$ cat config.mk
export PLATFORM = asap7
export DESIGN_NAME = multicycle_ctrl_flat
export DESIGN_NICKNAME = d
export VERILOG_FILES = /design/src/rtl/multicycle_ctrl_if.sv /design/src/rtl/multicycle_ctrl.sv /design/src/flat_wrapper.sv
export SDC_FILE = /design/constraint.sdc
export NUM_CORES = 1
export LEC_CHECK = 0
export BUFFER_PORTS_ARGS = -buffer_cell BUFx3_ASAP7_75t_R
export CAP_MARGIN = 20
export CORE_MARGIN = 1
export CORE_UTILIZATION = 45
export CORNER = TC
export DETAILED_ROUTE_END_ITERATION = 6
export HOLD_SLACK_MARGIN = 3.0
export PLACE_DENSITY = 0.7
export SLEW_MARGIN = 15
export SYNTH_ARGS = -nofsm -noshare
export SYNTH_HDL_FRONTEND = slang
export SYNTH_SLANG_ARGS = --single-unit
$ cat constraint.sdc
# times in ps, capacitances in fF
create_clock -name clk -period 669 [get_ports clk]
set_input_delay 66.9 -clock clk [delete_from_list [all_inputs] [get_ports clk]]
set_output_delay 66.9 -clock clk [all_outputs]
set_load 5 [all_outputs]
$ cat src/rtl/multicycle_ctrl_if.sv
// Control bundle between the multicycle controller and its datapath.
// The controller takes the master side: it samples instruction fields and status, and drives every control line.
interface multicycle_ctrl_if;
  logic [5:0] opcode;
  logic [5:0] funct;
  logic       zero;
  logic       mem_ready;
  logic       pc_we;
  logic [1:0] pc_src;
  logic       ir_we;
  logic       mem_rd;
  logic       mem_wr;
  logic [1:0] ext_sel;
  logic [2:0] alu_op;
  logic       alu_src_b;
  logic       reg_we;
  logic       reg_dst;
  logic       mem_to_reg;
  logic       illegal;
  logic [2:0] state;

  modport master (
    input  opcode, funct, zero, mem_ready,
    output pc_we, pc_src, ir_we, mem_rd, mem_wr, ext_sel, alu_op,
           alu_src_b, reg_we, reg_dst, mem_to_reg, illegal, state
  );

  modport slave (
    output opcode, funct, zero, mem_ready,
    input  pc_we, pc_src, ir_we, mem_rd, mem_wr, ext_sel, alu_op,
           alu_src_b, reg_we, reg_dst, mem_to_reg, illegal, state
  );
endinterface

$ cat src/rtl/multicycle_ctrl.sv
// Multicycle MIPS-subset control FSM: FETCH/DECODE/EXEC/MEM/WB sequencing with
// datapath controls decoded from the opcode/funct latched in DECODE.
module multicycle_ctrl #(
  parameter bit IGNORE_READY = 1'b0
) (
  input logic             clk,
  input logic             rst,
  multicycle_ctrl_if.master bus
);

  typedef enum logic [2:0] {
    FETCH  = 3'd0,
    DECODE = 3'd1,
    EXEC   = 3'd2,
    MEM    = 3'd3,
    WB     = 3'd4
  } state_t;

  typedef enum logic [3:0] {
    K_RTYPE, K_ADDI, K_ANDI, K_ORI, K_LUI, K_LW, K_SW, K_BEQ, K_J, K_ILL
  } kind_t;

  function automatic kind_t classify(input logic [5:0] op, input logic [5:0] fn);
    kind_t k;
    k = K_ILL;
    case (op)
      6'h00: begin
        case (fn)
          6'h20, 6'h22, 6'h24, 6'h25, 6'h2A: k = K_RTYPE;
          default:                           k = K_ILL;
        endcase
      end
      6'h08:   k = K_ADDI;
      6'h0C:   k = K_ANDI;
      6'h0D:   k = K_ORI;
      6'h0F:   k = K_LUI;
      6'h23:   k = K_LW;
      6'h2B:   k = K_SW;
      6'h04:   k = K_BEQ;
      6'h02:   k = K_J;
      default: k = K_ILL;
    endcase
    return k;
  endfunction

  state_t     state_q, state_d;
  logic [5:0] op_q, fn_q;
  kind_t      kind_live, kind_q;
  logic       rdy;

  assign rdy       = IGNORE_READY ? 1'b1 : bus.mem_ready;
  assign kind_live = classify(bus.opcode, bus.funct);
  assign kind_q    = classify(op_q, fn_q);
  assign bus.state = rst ? 3'd0 : state_q;

  always_ff @(posedge clk) begin
    if (rst) begin
      state_q <= FETCH;
      op_q    <= '0;
      fn_q    <= '0;
    end else begin
      state_q <= state_d;
      if (state_q == DECODE) begin
        op_q <= bus.opcode;
        fn_q <= bus.funct;
      end
    end
  end

  always_comb begin
    state_d        = FETCH;
    bus.pc_we      = 1'b0;
    bus.pc_src     = 2'b00;
    bus.ir_we      = 1'b0;
    bus.mem_rd     = 1'b0;
    bus.mem_wr     = 1'b0;
    bus.ext_sel    = 2'b01;
    bus.alu_op     = 3'b000;
    bus.alu_src_b  = 1'b0;
    bus.reg_we     = 1'b0;
    bus.reg_dst    = 1'b0;
    bus.mem_to_reg = 1'b0;
    bus.illegal    = 1'b0;

    // Datapath selects come only from the latched decode so they stay
    // constant from EXEC through WB even if opcode/funct inputs move.
    if (!rst && (state_q == EXEC || state_q == MEM || state_q == WB)) begin
      case (kind_q)
        K_RTYPE: begin
          case (fn_q)
            6'h22:   bus.alu_op = 3'b001;
            6'h24:   bus.alu_op = 3'b010;
            6'h25:   bus.alu_op = 3'b011;
            6'h2A:   bus.alu_op = 3'b100;
            default: bus.alu_op = 3'b000;
          endcase
          bus.reg_dst = 1'b1;
        end
        K_ANDI: begin
          bus.alu_op    = 3'b010;
          bus.ext_sel   = 2'b00;
          bus.alu_src_b = 1'b1;
        end
        K_ORI: begin
          bus.alu_op    = 3'b011;
          bus.ext_sel   = 2'b00;
          bus.alu_src_b = 1'b1;
        end
        K_LUI: begin
          bus.alu_op    = 3'b011;
          bus.ext_sel   = 2'b10;
          bus.alu_src_b = 1'b1;
        end
        K_BEQ:   bus.alu_op = 3'b001;
        K_LW: begin
          bus.alu_src_b  = 1'b1;
          bus.mem_to_reg = 1'b1;
        end
        default: bus.alu_src_b = 1'b1;
      endcase
    end

    if (!rst) begin
      case (state_q)
        FETCH: begin
          bus.mem_rd = 1'b1;
          if (rdy) begin
            bus.ir_we = 1'b1;
            bus.pc_we = 1'b1;
            state_d   = DECODE;
          end else begin
            state_d   = FETCH;
          end
        end
        DECODE: begin
          case (kind_live)
            K_J: begin
              bus.pc_we  = 1'b1;
              bus.pc_src = 2'b10;
              state_d    = FETCH;
            end
            K_ILL: begin
              bus.illegal = 1'b1;
              state_d     = FETCH;
            end
            default: state_d = EXEC;
          endcase
        end
        EXEC: begin
          case (kind_q)
            K_BEQ: begin
              bus.pc_we  = bus.zero;
              bus.pc_src = 2'b01;
              state_d    = FETCH;
            end
            K_LW, K_SW: state_d = MEM;
            default:    state_d = WB;
          endcase
        end
        MEM: begin
          bus.mem_rd = (kind_q == K_LW);
          bus.mem_wr = (kind_q == K_SW);
          if (rdy) state_d = (kind_q == K_LW) ? WB : FETCH;
          else     state_d = MEM;
        end
        WB: begin
          bus.reg_we = 1'b1;
          state_d    = FETCH;
        end
        default: state_d = FETCH;
      endcase
    end
  end

endmodule
$ cat src/flat_wrapper.sv
// flat-port wrapper written by rule: the top's interface ports become plain ports
module multicycle_ctrl_flat 
#(
  parameter bit IGNORE_READY = 1'b0
)
  (clk, rst, bus_opcode, bus_funct, bus_zero, bus_mem_ready, bus_pc_we, bus_pc_src, bus_ir_we, bus_mem_rd, bus_mem_wr, bus_ext_sel, bus_alu_op, bus_alu_src_b, bus_reg_we, bus_reg_dst, bus_mem_to_reg, bus_illegal, bus_state);
  multicycle_ctrl_if bus_i ();
  input logic clk;
  input logic rst;
  input wire logic [$bits(bus_i.opcode)-1:0] bus_opcode;
  input wire logic [$bits(bus_i.funct)-1:0] bus_funct;
  input wire logic [$bits(bus_i.zero)-1:0] bus_zero;
  input wire logic [$bits(bus_i.mem_ready)-1:0] bus_mem_ready;
  output wire logic [$bits(bus_i.pc_we)-1:0] bus_pc_we;
  output wire logic [$bits(bus_i.pc_src)-1:0] bus_pc_src;
  output wire logic [$bits(bus_i.ir_we)-1:0] bus_ir_we;
  output wire logic [$bits(bus_i.mem_rd)-1:0] bus_mem_rd;
  output wire logic [$bits(bus_i.mem_wr)-1:0] bus_mem_wr;
  output wire logic [$bits(bus_i.ext_sel)-1:0] bus_ext_sel;
  output wire logic [$bits(bus_i.alu_op)-1:0] bus_alu_op;
  output wire logic [$bits(bus_i.alu_src_b)-1:0] bus_alu_src_b;
  output wire logic [$bits(bus_i.reg_we)-1:0] bus_reg_we;
  output wire logic [$bits(bus_i.reg_dst)-1:0] bus_reg_dst;
  output wire logic [$bits(bus_i.mem_to_reg)-1:0] bus_mem_to_reg;
  output wire logic [$bits(bus_i.illegal)-1:0] bus_illegal;
  output wire logic [$bits(bus_i.state)-1:0] bus_state;
  assign bus_i.opcode = bus_opcode;
  assign bus_i.funct = bus_funct;
  assign bus_i.zero = bus_zero;
  assign bus_i.mem_ready = bus_mem_ready;
  assign bus_pc_we = bus_i.pc_we;
  assign bus_pc_src = bus_i.pc_src;
  assign bus_ir_we = bus_i.ir_we;
  assign bus_mem_rd = bus_i.mem_rd;
  assign bus_mem_wr = bus_i.mem_wr;
  assign bus_ext_sel = bus_i.ext_sel;
  assign bus_alu_op = bus_i.alu_op;
  assign bus_alu_src_b = bus_i.alu_src_b;
  assign bus_reg_we = bus_i.reg_we;
  assign bus_reg_dst = bus_i.reg_dst;
  assign bus_mem_to_reg = bus_i.mem_to_reg;
  assign bus_illegal = bus_i.illegal;
  assign bus_state = bus_i.state;
  multicycle_ctrl #(.IGNORE_READY(IGNORE_READY)) u_core (.clk(clk), .rst(rst), .bus(bus_i));
endmodule
=== Word-level counts from Yosys, hierarchy flattened ===
Index checks and enable logic that the tools add are counted.

* Equal/unequal tests: 38
* Multiplexer cells: 42
* Reduce and logical (&&, ||, !) cells: 15

{| class="wikitable"
|+ Operators by type and width
! kind !! number
|-
| 6-bit == test (second input constant) || 14
|-
| 4-bit one-hot mux with 9 select lines || 2
|-
| 6-bit by 4-bit == test with 1-bit output (second input constant) || 8
|-
| 3-bit one-hot mux with 4 select lines || 3
|-
| 1-bit 2-to-1 mux || 22
|-
| 4-bit by 3-bit == test with 1-bit output (second input constant) || 4
|-
| 6-bit by 2-bit == test with 1-bit output (second input constant) || 2
|-
| 6-bit by 3-bit == test with 1-bit output (second input constant) || 2
|-
| 6-bit zero test || 2
|-
| 3-bit 2-to-1 mux || 4
|-
| 2-bit OR reduction || 5
|-
| 5-bit OR reduction || 2
|-
| 4-bit by 2-bit == test with 1-bit output (second input constant) || 2
|-
| 4-bit == test (second input constant) || 2
|-
| 2-bit 2-to-1 mux || 4
|-
| 4-bit 2-to-1 mux || 2
|-
| 2-bit one-hot mux with 2 select lines || 2
|-
| 3-bit by 2-bit == test with 1-bit output (second input constant) || 2
|-
| 3-bit one-hot mux with 2 select lines || 1
|-
| 4-bit zero test || 1
|-
| 3-bit by 1-bit == test with 1-bit output (second input constant) || 1
|-
| 3-bit == test (second input constant) || 1
|-
| 3-bit zero test || 1
|-
| 1-bit one-hot mux with 3 select lines || 1
|-
| 4 further kinds || 5
|}

* Register bits: 15
* Output and inout bits: 19
* Word-level logic and storage cells: 98
* Bits of input ports: 16

=== Logic depth before layout (Yosys ltp) ===
Gate-level depths: netlist of the first run.

* Word-level depth: 8
* Gate-level depth with buffers: 7
* Depth with buffers taken out: 5

=== Worst setup path after synthesis of the first run ===
No wires, ideal clock.

* Path kind: flip-flop to output port
* From: register u_core.op_q[3]
* To: output bus_alu_op[2]
* Arrival: 242.2 ps
* Stages on the path, launching flop included: 7
* Setup slack: 359.9 ps
* Required time: 602.1 ps
* Path buffers: 1
* Cells stage by stage: DFFHQNx1 BUFx12f XOR2x1 AOI22x1 AND3x1 AND4x2 AND5x2

* Cells in the longest elaborated chain, start to end: 6
* Elaborated cells on any way between the ends: 18
* Classes of those cells: 12 x eq/ne; 3 x mux; 3 x reduce/logical

{| class="wikitable"
|+ RTL lines
! what !! line !! text
|-
| start: declaration || multicycle_ctrl.sv:47 || <nowiki>logic [5:0] op_q, fn_q;</nowiki>
|-
| start signal: assignment || multicycle_ctrl.sv:64 || <nowiki>op_q <= bus.opcode;</nowiki>
|-
| 6-bit by 2-bit == test with 1-bit output, or another cell as far along || multicycle_ctrl.sv:26 || <nowiki>case (op)</nowiki>
|-
| 4-bit one-hot mux with 9 select lines * || multicycle_ctrl.sv:26 ||
|-
| 4-bit by 2-bit == test with 1-bit output / 4-bit by 3-bit == test with 1-bit output (equally long branches) || multicycle_ctrl.sv:88 || <nowiki>case (kind_q)</nowiki>
|-
| 2-bit OR reduction (no source line) || n/a ||
|-
| 3-bit one-hot mux with 4 select lines * || multicycle_ctrl.sv:88 ||
|-
| 3-bit 2-to-1 mux * || multicycle_ctrl.sv:87 || <nowiki>if (!rst && (state_q == EXEC || state_q == MEM || state_q == WB)) begin</nowiki>
|-
| end: declaration || flat_wrapper.sv:20 || <nowiki>output wire logic [$bits(bus_i.alu_op)-1:0] bus_alu_op;</nowiki>
|}

Mark *: on every way between the ends. The rest lies on a longest branch, timed or not.

=== Worst setup path in the final report of the first run ===
Same ends and word-level chain as after synthesis.

==> run_results.csv, run 1 <==
group,metric,value,unit
status,status,"complete, no violations",
logic_synthesis,synth.largest_area_cell,"DFFHQNx1_ASAP7_75t_R",
clock_tree,clock_path_buffers,2,
clock_tree,ctsHtreeMaxLevel,1,
run,max_cap_viol_count,0,
route,wl,386,µm
floorplanning,design.portCount,35,
grt,first_global_vias,1480,
timing,setup_total_negative_slack,0,ps
clock_tree,number_of_cts_inserted_buffers,3,
placement,placement.setup.worst_slack,310,ps
final_layout,final_net_count,213,
clock_tree,numClockSinks,15,
route,drc,0,
clock_tree,cts_root_buf,"BUFx2_ASAP7_75t_R",
logic_synthesis,seq_area_frac_synth,0.231,
setup_path,largest_stage_delay_on_the_critical_path,94,ps
setup_path,ff2ff_path_depth,5,
clock_tree,post_cts_resized,0,
final_layout,fillerInstances,225,
timing,relSlewSlack,0.343,
route,vias_per_cell,6.65,
setup_path,cells_along_the_critical_path,"NOR3x1 > AOI22x1 > AND3x1 > AND4x2 > AND5x2 > BUFx3",
timing,final.setup_skew,3.88,ps
setup_path,crit_path_end_kind,"output pin",
logic_synthesis,synth_warnings,1,
setup_path,worst_setup_path_start_kind,"register",
route,route.m3.wl,192,µm
timing,drv_slew,0,
logic_synthesis,async_flop_share,0,
timing,final_hold_violation_count,0,
pwr,power.static_leakage,20.9,nW
timing,tightest_slew,210,ps
setup_path,cp.required,602,ps
timing,grt_setup_unrepaired,"no",
logic_synthesis,synth.lib_cells_used.distinct,30,
logic_synthesis,post-synth-top-count-cell,"INVx1_ASAP7_75t_R",
clock_tree,clk_latency,44,ps
placement,buffer_ports.inserted,34,
floorplanning,core-area,39.9,µm²
logic_synthesis,synth_register_bits,15,
route,number_of_nets_still_failing_antenna_checks_after_routing,0,
setup_path,cp_data_arrival_time,346,ps
timing,achievable-frequency,2.42,GHz
grt,grt_first_pass_wirelength,630,µm
logic_synthesis,mappedNetlistArea,19.0,µm²
worst_hold_path,path_category_of_the_worst_min_delay_check,"input port to register",
logic_synthesis,synth_largest_type_area_fraction,0.231,
floorplanning,fp.dieH,8.49,µm
timing,setup-violations-final,0,
logic_synthesis,syn_nets,187,
worst_hold_path,hold-path-cell-count,2,
clock_tree,post_cts.repair.setup_buffers,0,
logic_synthesis,avgSynthCellArea,0.111,µm²
route,route.top_layer_used,"M5",
final_layout,area.sequential,4.37,µm²
pwr,vdd.ir_drop.worst,0.00116,V
setup_path,minimum_setup_slack_among_reg_to_reg_paths,352,ps
placement,place.gp.congestion,0.501,
logic_synthesis,ys_top_cells_by_area,"DFFHQNx1_ASAP7_75t_R, OA211x2_ASAP7_75t_R, NAND2x1_ASAP7_75t_R, AND3x1_ASAP7_75t_R, INVx1_ASAP7_75t_R",
floorplanning,fp-row-count,23,
final_layout,drive_above_1_share,0.393,
route,num_vias,1609,
logic_synthesis,post_synth_most_frequent_cells,"INVx1_ASAP7_75t_R, NAND2x1_ASAP7_75t_R, OA211x2_ASAP7_75t_R",
grt,grt_start_max_net_pins,26,
route,m2_length,139,µm
timing,period_minus_slack,413,ps
clock_tree,tritoncts,"built",
final_layout,area_taken_by_multi_input_logic_gates,12.2,µm²
setup_path,timing.critical_path.slowest_stage_cell,"DFFHQNx1_ASAP7_75t_R",
pwr,power-per-cell-area,3340,mW/mm²
timing,setup_slack,256,ps
placement,detailedPlacementHpwl,312,µm
floorplanning,die-width,8.49,µm
floorplanning,dieArea,72.1,µm²
route,drt-initial-drc-count,11,
final_layout,antenna_cells_inserted,0,
logic_synthesis,most_used_flip_flop_cell_after_synthesis,"DFFHQNx1_ASAP7_75t_R",
grt,groute.usage.overall,0.0688,
final_layout,area_delta_synth_final,18.0,%
grt,grt_overflow,0,
clock_tree,worst_setup_hold_path_clk_slew,30,ps
timing,final.period_utilization,0.618,
route,drtPass1Iterations,2,
setup_path,startpoint_to_endpoint_class_of_the_critical_path,"register to output pin",
route,m4WireLength,34,µm
timing,fin_hold_ws,49.1,ps
clock_tree,hold_buffers,0,
route,post_dr_wirelength_cell,1.60,µm
setup_path,crit_fanout,10,
floorplanning,initial_core_util,0.475,
logic_synthesis,postSynthCellCount,171,
-- routing by layer --
| metal | global-route usage | vias to the layer above |
|---|---|---|
| M1 | - | 651 |
| M2 | 0.142 | 849 |
| M3 | 0.145 | 83 |
| M4 | 0.0268 | 26 |
| M5 | 0.0194 | 0 |
| M6 | 0 | 0 |
| M7 | 0 | - |
-- final timing paths --
| kind | from | to |
|---|---|---|
| max | u_core.op_q[3]$_SDFFE_PP0P_ | bus_alu_op[2] |
| min | bus_funct[5] | u_core.fn_q[5]$_SDFFE_PP0P_ |
| max reg2reg | u_core.state_q[1]$_SDFF_PP0_ | u_core.state_q[1]$_SDFF_PP0_ |
| min reg2reg | u_core.fn_q[5]$_SDFFE_PP0P_ | u_core.fn_q[5]$_SDFFE_PP0P_ |
-- power by group --
| group | internal [W] | total [W] | switching, W |
|---|---|---|---|
| Combinational | 0.0000115 | 0.0000224 | 0.0000109 |
| Clock | 0.0000109 | 0.0000200 | 0.00000913 |
| Sequential | 0.0000286 | 0.0000323 | 0.00000368 |
-- cells by family (layout without fill, tap and decap cells) --
kind of cell    Yosys count  in the layout  share of synthesized area
simple gates             76             76                      0.386
compound gates           42             42                      0.248
buf+inv                  37             62                      0.125
flops                    15             15                      0.231
xor+xnor                  1              1                    0.00923
-- worst max-delay path: cells and delay by family (launching register included) --
| kind | cells | cell delay, ps |
|---|---|---|
| compound gates | 1 | 25 |
| flops | 1 | 94 |
| buf+inv | 1 | 24 |
| simple gates | 4 | 157 |
-- metrics by stage --
step / power (W) / cell area, µm² / util / std cells
floorplan: 0.0000522 / 19.0 / - / 171
global placement: 0.0000555 / 21.9 / 0.550 / 238
detailed placement: 0.0000558 / 21.9 / 0.550 / 238
CTS: 0.0000749 / 22.4 / 0.560 / 242
global route: 0.0000768 / 22.4 / 0.560 / 242
finish: 0.0000747 / 22.4 / 0.560 / 242
-- registers in the layout, indices dropped and copies added (netlist names) --
name / flops
u_core.op_q: 6
u_core.state_q: 3
u_core.fn_q: 6
-- cell type report --
| class | instances | share of cell area |
|---|---|---|
| Multi-Input combinational cell | 119 | 0.546 |
| Sequential cell | 15 | 0.196 |
| Timing Repair Buffer | 34 | 0.133 |
| Tap cell | 46 | 0.0600 |
| Inverter | 24 | 0.0469 |
| Clock buffer | 4 | 0.0189 |
-- cells in the final DEF, fill, tap and decap left out, types with 5 or more instances in the layout --
master                 n
AND3x1_ASAP7_75t_R    16
OR3x1_ASAP7_75t_R      5
AND4x1_ASAP7_75t_R     5
AO21x1_ASAP7_75t_R     9
OA211x2_ASAP7_75t_R   19
DFFHQNx1_ASAP7_75t_R  15
AND2x2_ASAP7_75t_R     9
OR4x1_ASAP7_75t_R      5
OA21x2_ASAP7_75t_R     5
NAND2x1_ASAP7_75t_R   19
BUFx3_ASAP7_75t_R     34
INVx1_ASAP7_75t_R     24
NOR2x1_ASAP7_75t_R     8
Note: power is estimated with default switching activity, not from simulation.
==> run 2, diff against run 1 <==
PLACE_DENSITY = 0.72   (was 0.7)
clock period = 370 ps   (was 669 ps; I/O delays follow)
==> run_results.csv, run 2 (synthesis gave the netlist of run 1 again) <==
group,metric,value,unit
timing,final.setup_skew,3.02,ps
pwr,power.net_switching,0.0000440,W
floorplanning,dieArea,72.1,µm²
grt,grt_start_max_net_pins,19,
final_layout,layout.cell_area.non_filler,23.3,µm²
grt,groute.usage.overall,0.0763,
setup_path,crit-reg2reg-launch,"u_core.state_q[1]$_SDFF_PP0_",
floorplanning,initial_core_util,0.475,
pwr,power-per-cell-area,5600,mW/mm²
placement,dpl_cell_area,22.2,µm²
final_layout,final_cell_mix,"BUFx3_ASAP7_75t_R, INVx1_ASAP7_75t_R, NAND2x1_ASAP7_75t_R, OA211x2_ASAP7_75t_R, AND3x1_ASAP7_75t_R",
grt,grt_first_pass_wirelength,693,µm
setup_path,cells_along_the_critical_path,"INVx1 > AND3x4 > AO21x1 > AND4x2 > AND5x2 > BUFx3",
route,num_vias,1721,
pwr,seq_power_share,0.443,
setup_path,crit_fanout,9,
final_layout,final_net_count,225,
clock_tree,numClockSinks,15,
setup_path,cp_data_arrival_time,327,ps
floorplanning,fp-row-count,23,
pwr,power.switching_fraction,0.337,
setup_path,largest_stage_delay_on_the_critical_path,81,ps
clock_tree,cts_root_buf,"BUFx2_ASAP7_75t_R",
setup_path,cp.required,333,ps
setup_path,startpoint_to_endpoint_class_of_the_critical_path,"register to output pin",
clock_tree,tritoncts,"built",
final_layout,final_core_util,0.585,
clock_tree,ctsHtreeMaxLevel,1,
timing,tightest_slew,81.4,ps
clock_tree,number_of_cts_inserted_buffers,3,
placement,place_inst,241,
worst_hold_path,timing.hold.worst_endpoint,"u_core.fn_q[4]$_SDFFE_PP0P_",
placement,place.gp.congestion,0.487,
final_layout,antenna_cells_inserted,0,
setup_path,timing.critical_path.slowest_stage_cell,"DFFHQNx1_ASAP7_75t_R",
setup_path,worst_setup_path_start_kind,"register",
pwr,power.static_leakage,22.6,nW
timing,setup-violations-final,0,
route,number_of_nets_still_failing_antenna_checks_after_routing,0,
timing,final.period_utilization,0.985,
pwr,power_report.internal_total,0.0000865,W
floorplanning,design.portCount,35,
setup_path,timing.critical_path.buf_inv,2,
final_layout,area_delta_synth_final,23.1,%
placement,detailedPlacementHpwl,343,µm
route,drc,0,
route,post_dr_wirelength_cell,1.69,µm
worst_hold_path,hold-path-cell-count,2,
route,route.m3.wl,219,µm
route,m4WireLength,40,µm
worst_hold_path,timing.hold.worst.start,"bus_funct[4]",
status,status,"complete, no violations",
setup_path,timing.critical_path.max_delay_family,"simple AND/OR/NAND/NOR gates",
pwr,totalPowerFinal,0.000131,W
setup_path,timing.rr.end,"u_core.op_q[1]$_SDFFE_PP0P_",
final_layout,layout.cells.most_common,"BUFx3_ASAP7_75t_R",
clock_tree,clk_latency,44,ps
floorplanning,fp.dieH,8.49,µm
route,drt-initial-drc-count,13,
pwr,vdd.ir_drop.worst,0.00162,V
timing,relSlewSlack,0.746,
grt,gr-max-usage-layer,"M3",
clock_tree,clock_path_buffers,2,
pwr,clock_power_share,0.207,
grt,globalRoutem4Util,0.0256,
timing,period_minus_slack,364,ps
timing,final_hold_violation_count,0,
setup_path,crit_path_end_kind,"output pin",
pwr,power.share.combinational,0.349,
floorplanning,die-width,8.49,µm
route,vias_per_cell,6.78,
placement,buffer_ports.inserted,34,
clock_tree,worst_setup_hold_path_clk_slew,28,ps
grt,grt_overflow,0,
worst_hold_path,path_category_of_the_worst_min_delay_check,"input port to register",
timing,drv_slew,0,
final_layout,drive_above_1_share,0.442,
timing,setup_total_negative_slack,0,ps
grt,first_global_vias,1610,
route,wl,430,µm
setup_path,ff2ff_path_depth,5,
timing,achievable-frequency,2.74,GHz
final_layout,largest_registers,"u_core.fn_q (6), u_core.op_q (6), u_core.state_q (3)",
grt,use_m3,0.166,
grt,use_m2,0.151,
run,max_cap_viol_count,0,
route,m2_length,146,µm
setup_path,minimum_setup_slack_among_reg_to_reg_paths,84,ps
floorplanning,core-area,39.9,µm²
route,drtPass1Iterations,3,
final_layout,finalNonFillerCells,254,
[run 2: worst max path at each step]
stage	from	endpoint	slack, ps	cells after the start
final	u_core.op_q[5]$_SDFFE_PP0P_	bus_alu_op[2]	6	6
after global routing	u_core.op_q[5]$_SDFFE_PP0P_	bus_alu_op[2]	-0.8	6
after CTS	u_core.op_q[3]$_SDFFE_PP0P_	bus_alu_op[2]	3	6
after detailed placement	u_core.op_q[3]$_SDFFE_PP0P_	bus_alu_op[2]	41	6
after global placement	u_core.op_q[3]$_SDFFE_PP0P_	bus_alu_op[2]	46	6
after floorplan	u_core.op_q[3]$_SDFFE_PP0P_	bus_alu_op[2]	91	6
[run 2: worst register-to-register path, delay by kind of cell, from the launching register on]
family          cells  stage delay (ps)
buf+inv             2               84
flops               1               81
simple gates        2               80
compound gates      1               29
[run 2: through the flow]
stage	worst slack, ps	hold slack (ps)
CTS	2.76	20.5
global route	-0.794	18.2
finish	5.58	20.7
global placement	45.7	72.2
detailed placement	40.9	72.5
floorplan	90.8	56.4
[run 2: cell type report]
type | instances | area [µm²]
well taps | 46 | 1.34
flip-flops and latches | 15 | 4.42
multi-input cells | 119 | 12.2
clock buffers | 4 | 0.292
inverters | 24 | 1.05
repair buffers | 46 | 4.02
fillers | 226 | 16.6
[run 2: power groups by stage]
stage / logic, W / clock network (W) / registers (W)
finish: 0.0000456 / 0.0000271 / 0.0000578
CTS: 0.0000418 / 0.0000271 / 0.0000583
global route: 0.0000474 / 0.0000287 / 0.0000582
global placement: 0.0000411 / 0 / 0.0000599
floorplan: 0.0000386 / 0 / 0.0000558
detailed placement: 0.0000417 / 0 / 0.0000601
[run 2: timing repair]
item	CTS	global route
setup endpoints to repair	1	1
resized for setup	3	0
setup buffers	0	9
gates cloned	0	0
hold buffers	0	0
[run 2: routing by layer]
layer | share of wire | vias up
M1 | - | 676
M2 | 0.34 | 902
M3 | 0.51 | 114
M4 | 0.093 | 29
M5 | 0.053 | 0
M6 | 0 | 0
M7 | 0 | -
==> run 3, diff against run 2 <==
ABC_AREA = 1   (was not set)
PLACE_DENSITY = 0.71   (was 0.72)
==> run_results.csv, run 3 <==
group,metric,value,unit
timing,setup_slack,8.60,ps
worst_hold_path,timing.hold.worst.start,"bus_funct[5]",
final_layout,final_net_count,240,
clock_tree,numClockSinks,15,
timing,final.period_utilization,0.977,
floorplanning,die-width,8.98,µm
timing,final_hold_violation_count,0,
pwr,power-per-cell-area,5540,mW/mm²
logic_synthesis,post-synth-top-count-cell,"NAND2x1_ASAP7_75t_R",
floorplanning,dieArea,80.7,µm²
clock_tree,tritoncts,"built",
pwr,vdd.ir_drop.worst,0.00167,V
timing,achievable-frequency,2.77,GHz
final_layout,largest_registers,"u_core.fn_q (6), u_core.op_q (6), u_core.state_q (3)",
logic_synthesis,most_used_flip_flop_cell_after_synthesis,"DFFHQNx1_ASAP7_75t_R",
final_layout,final_cell_mix,"BUFx3_ASAP7_75t_R, NAND2x1_ASAP7_75t_R, INVx1_ASAP7_75t_R, OA21x2_ASAP7_75t_R, NOR2x1_ASAP7_75t_R",
grt,grt_start_max_net_pins,18,
placement,dpl_cell_area,25.7,µm²
floorplanning,design.portCount,35,
grt,grt_first_pass_wirelength,640,µm
clock_tree,clk_latency,44,ps
setup_path,startpoint_to_endpoint_class_of_the_critical_path,"register to output pin",
setup_path,crit-reg2reg-launch,"u_core.state_q[2]$_SDFF_PP0_",
floorplanning,fp.dieH,8.98,µm
clock_tree,cts_root_buf,"BUFx2_ASAP7_75t_R",
clock_tree,hold_buffers,0,
setup_path,endpoint_of_the_worst_setup_timing_path,"bus_alu_src_b",
clock_tree,worst_setup_hold_path_clk_slew,29,ps
clock_tree,clock_path_buffers,2,
route,drtPass1Iterations,4,
grt,groute.usage.overall,0.0611,
setup_path,minimum_setup_slack_among_reg_to_reg_paths,83,ps
setup_path,crit_fanout,6,
final_layout,area_delta_synth_final,20.7,%
grt,grt_overflow,0,
timing,tightest_slew,94.8,ps
logic_synthesis,synth_register_bits,15,
setup_path,timing.rr.end,"u_core.fn_q[0]$_SDFFE_PP0P_",
run,max_cap_viol_count,0,
route,post_dr_wirelength_cell,1.33,µm
floorplanning,core-area,46.7,µm²
setup_path,worst_setup_path_start_kind,"register",
route,vias_per_cell,5.88,
final_layout,layout.cell_area.non_filler,26.5,µm²
timing,fin_hold_ws,11.4,ps
timing,final.setup_skew,3.36,ps
logic_synthesis,async_flop_share,0,
logic_synthesis,syn_nets,202,
clock_tree,number_of_cts_inserted_buffers,3,
setup_path,ff2ff_path_depth,6,
timing,grt_setup_unrepaired,"yes",
route,num_vias,1605,
clock_tree,ctsHtreeMaxLevel,1,
logic_synthesis,synth_warnings,1,
logic_synthesis,synth.lib_cells_used.distinct,30,
timing,relSlewSlack,0.704,
logic_synthesis,post_synth_most_frequent_cells,"NAND2x1_ASAP7_75t_R, INVx1_ASAP7_75t_R, OA21x2_ASAP7_75t_R",
timing,setup-violations-final,0,
final_layout,drive_above_1_share,0.448,
route,wl,363,µm
placement,buffer_ports.inserted,34,
logic_synthesis,seq_area_frac_synth,0.199,
logic_synthesis,ys_top_cells_by_area,"DFFHQNx1_ASAP7_75t_R, NAND2x1_ASAP7_75t_R, OA21x2_ASAP7_75t_R, NOR2x1_ASAP7_75t_R, AND3x1_ASAP7_75t_R",
final_layout,antenna_cells_inserted,0,
logic_synthesis,avgSynthCellArea,0.118,µm²
logic_synthesis,mappedNetlistArea,21.9,µm²
route,number_of_nets_still_failing_antenna_checks_after_routing,0,
route,drc,0,
floorplanning,fp-row-count,25,
logic_synthesis,synth.largest_area_cell,"DFFHQNx1_ASAP7_75t_R",
timing,period_minus_slack,361,ps
placement,placement.setup.worst_slack,51.0,ps
floorplanning,initial_core_util,0.470,
grt,first_global_vias,1515,
worst_hold_path,path_category_of_the_worst_min_delay_check,"input port to register",
route,drt-initial-drc-count,17,
placement,place.gp.congestion,0.501,
setup_path,worstSetupStartpoint,"u_core.op_q[5]$_SDFFE_PP0P_",
final_layout,layout.cells.most_common,"BUFx3_ASAP7_75t_R",
status,status,"complete, no violations",
logic_synthesis,postSynthCellCount,186,
setup_path,cp_data_arrival_time,324,ps
timing,drv_slew,0,
setup_path,crit_path_end_kind,"output pin",
logic_synthesis,synth_largest_type_area_fraction,0.199,
placement,detailedPlacementHpwl,309,µm
timing,setup_total_negative_slack,0,ps
setup_path,cp.required,333,ps
pwr,power.static_leakage,24.9,nW
-- run 3: worst min path at each step --
stage	end	slack (ps)	depth (start not counted)
after floorplan	u_core.fn_q[1]$_SDFFE_PP0P_	48	1
after global placement	u_core.fn_q[4]$_SDFFE_PP0P_	55	1
after detailed placement	u_core.fn_q[4]$_SDFFE_PP0P_	55	1
after CTS	u_core.fn_q[5]$_SDFFE_PP0P_	10	2
after global routing	u_core.fn_q[2]$_SDFFE_PP0P_	7	2
final	u_core.fn_q[5]$_SDFFE_PP0P_	11	2
-- run 3: area by class of cell --
class                      count  area (µm²)
fill                         268        20.2
multi-input combinational    138        15.4
sequential                    15        4.43
timing repair buffer          40        3.50
tap                           50        1.46
inverter                      26        1.25
clock buffer                   4       0.423
-- run 3: through the flow --
step                       util  total power, W  instances
after floorplan               -        0.000103        186
after global placement    0.550        0.000111        265
after detailed placement  0.550        0.000111        265
after CTS                 0.559        0.000146        269
after global routing      0.568        0.000152        273
final                     0.568        0.000147        273
-- run 3: cells by family (layout without fill, tap and decap cells) --
family | after synthesis | in the layout | synth area share
AND/OR/NAND/NOR | 99 | 99 | 0.506
flip-flops | 15 | 15 | 0.199
AO/OA/AOI/OAI | 39 | 39 | 0.197
buffers and inverters | 33 | 70 | 0.0977
-- run 3: metal layers --
layer	GRT usage	wire length (µm)	up-vias
M2	0.140	150	843
M5	0.0280	19	0
M4	0.0157	22	22
M1	-	-	680
M6	0	0	0
M3	0.114	171	60
M7	0	0	-
-- run 3: power by group --
| group | switching [W] | internal, W | total (W) |
|---|---|---|---|
| Clock | 0.0000161 | 0.0000196 | 0.0000357 |
| Combinational | 0.0000313 | 0.0000228 | 0.0000542 |
| Sequential | 0.00000471 | 0.0000520 | 0.0000568 |
| Total | 0.0000521 | 0.0000945 | 0.000147 |
-- run 3: critical path: stages, from the launching register on --
cell                  delay (ps)
DFFHQNx2_ASAP7_75t_R          78
NAND2x2_ASAP7_75t_R           24
NOR2x2_ASAP7_75t_R            28
NAND2x2_ASAP7_75t_R           21
NAND2x1_ASAP7_75t_R           17
NOR3x1_ASAP7_75t_R            21
NOR2x2_ASAP7_75t_R            23
NAND2x1_ASAP7_75t_R           15
AND3x2_ASAP7_75t_R            28
BUFx3_ASAP7_75t_R             23
-- run 3: timing repair --
item,CTS,global route
gates resized for setup,1,3
setup buffers,0,4
pin swaps,0,4
cloned,0,0
endpoints found under the setup margin,1,6
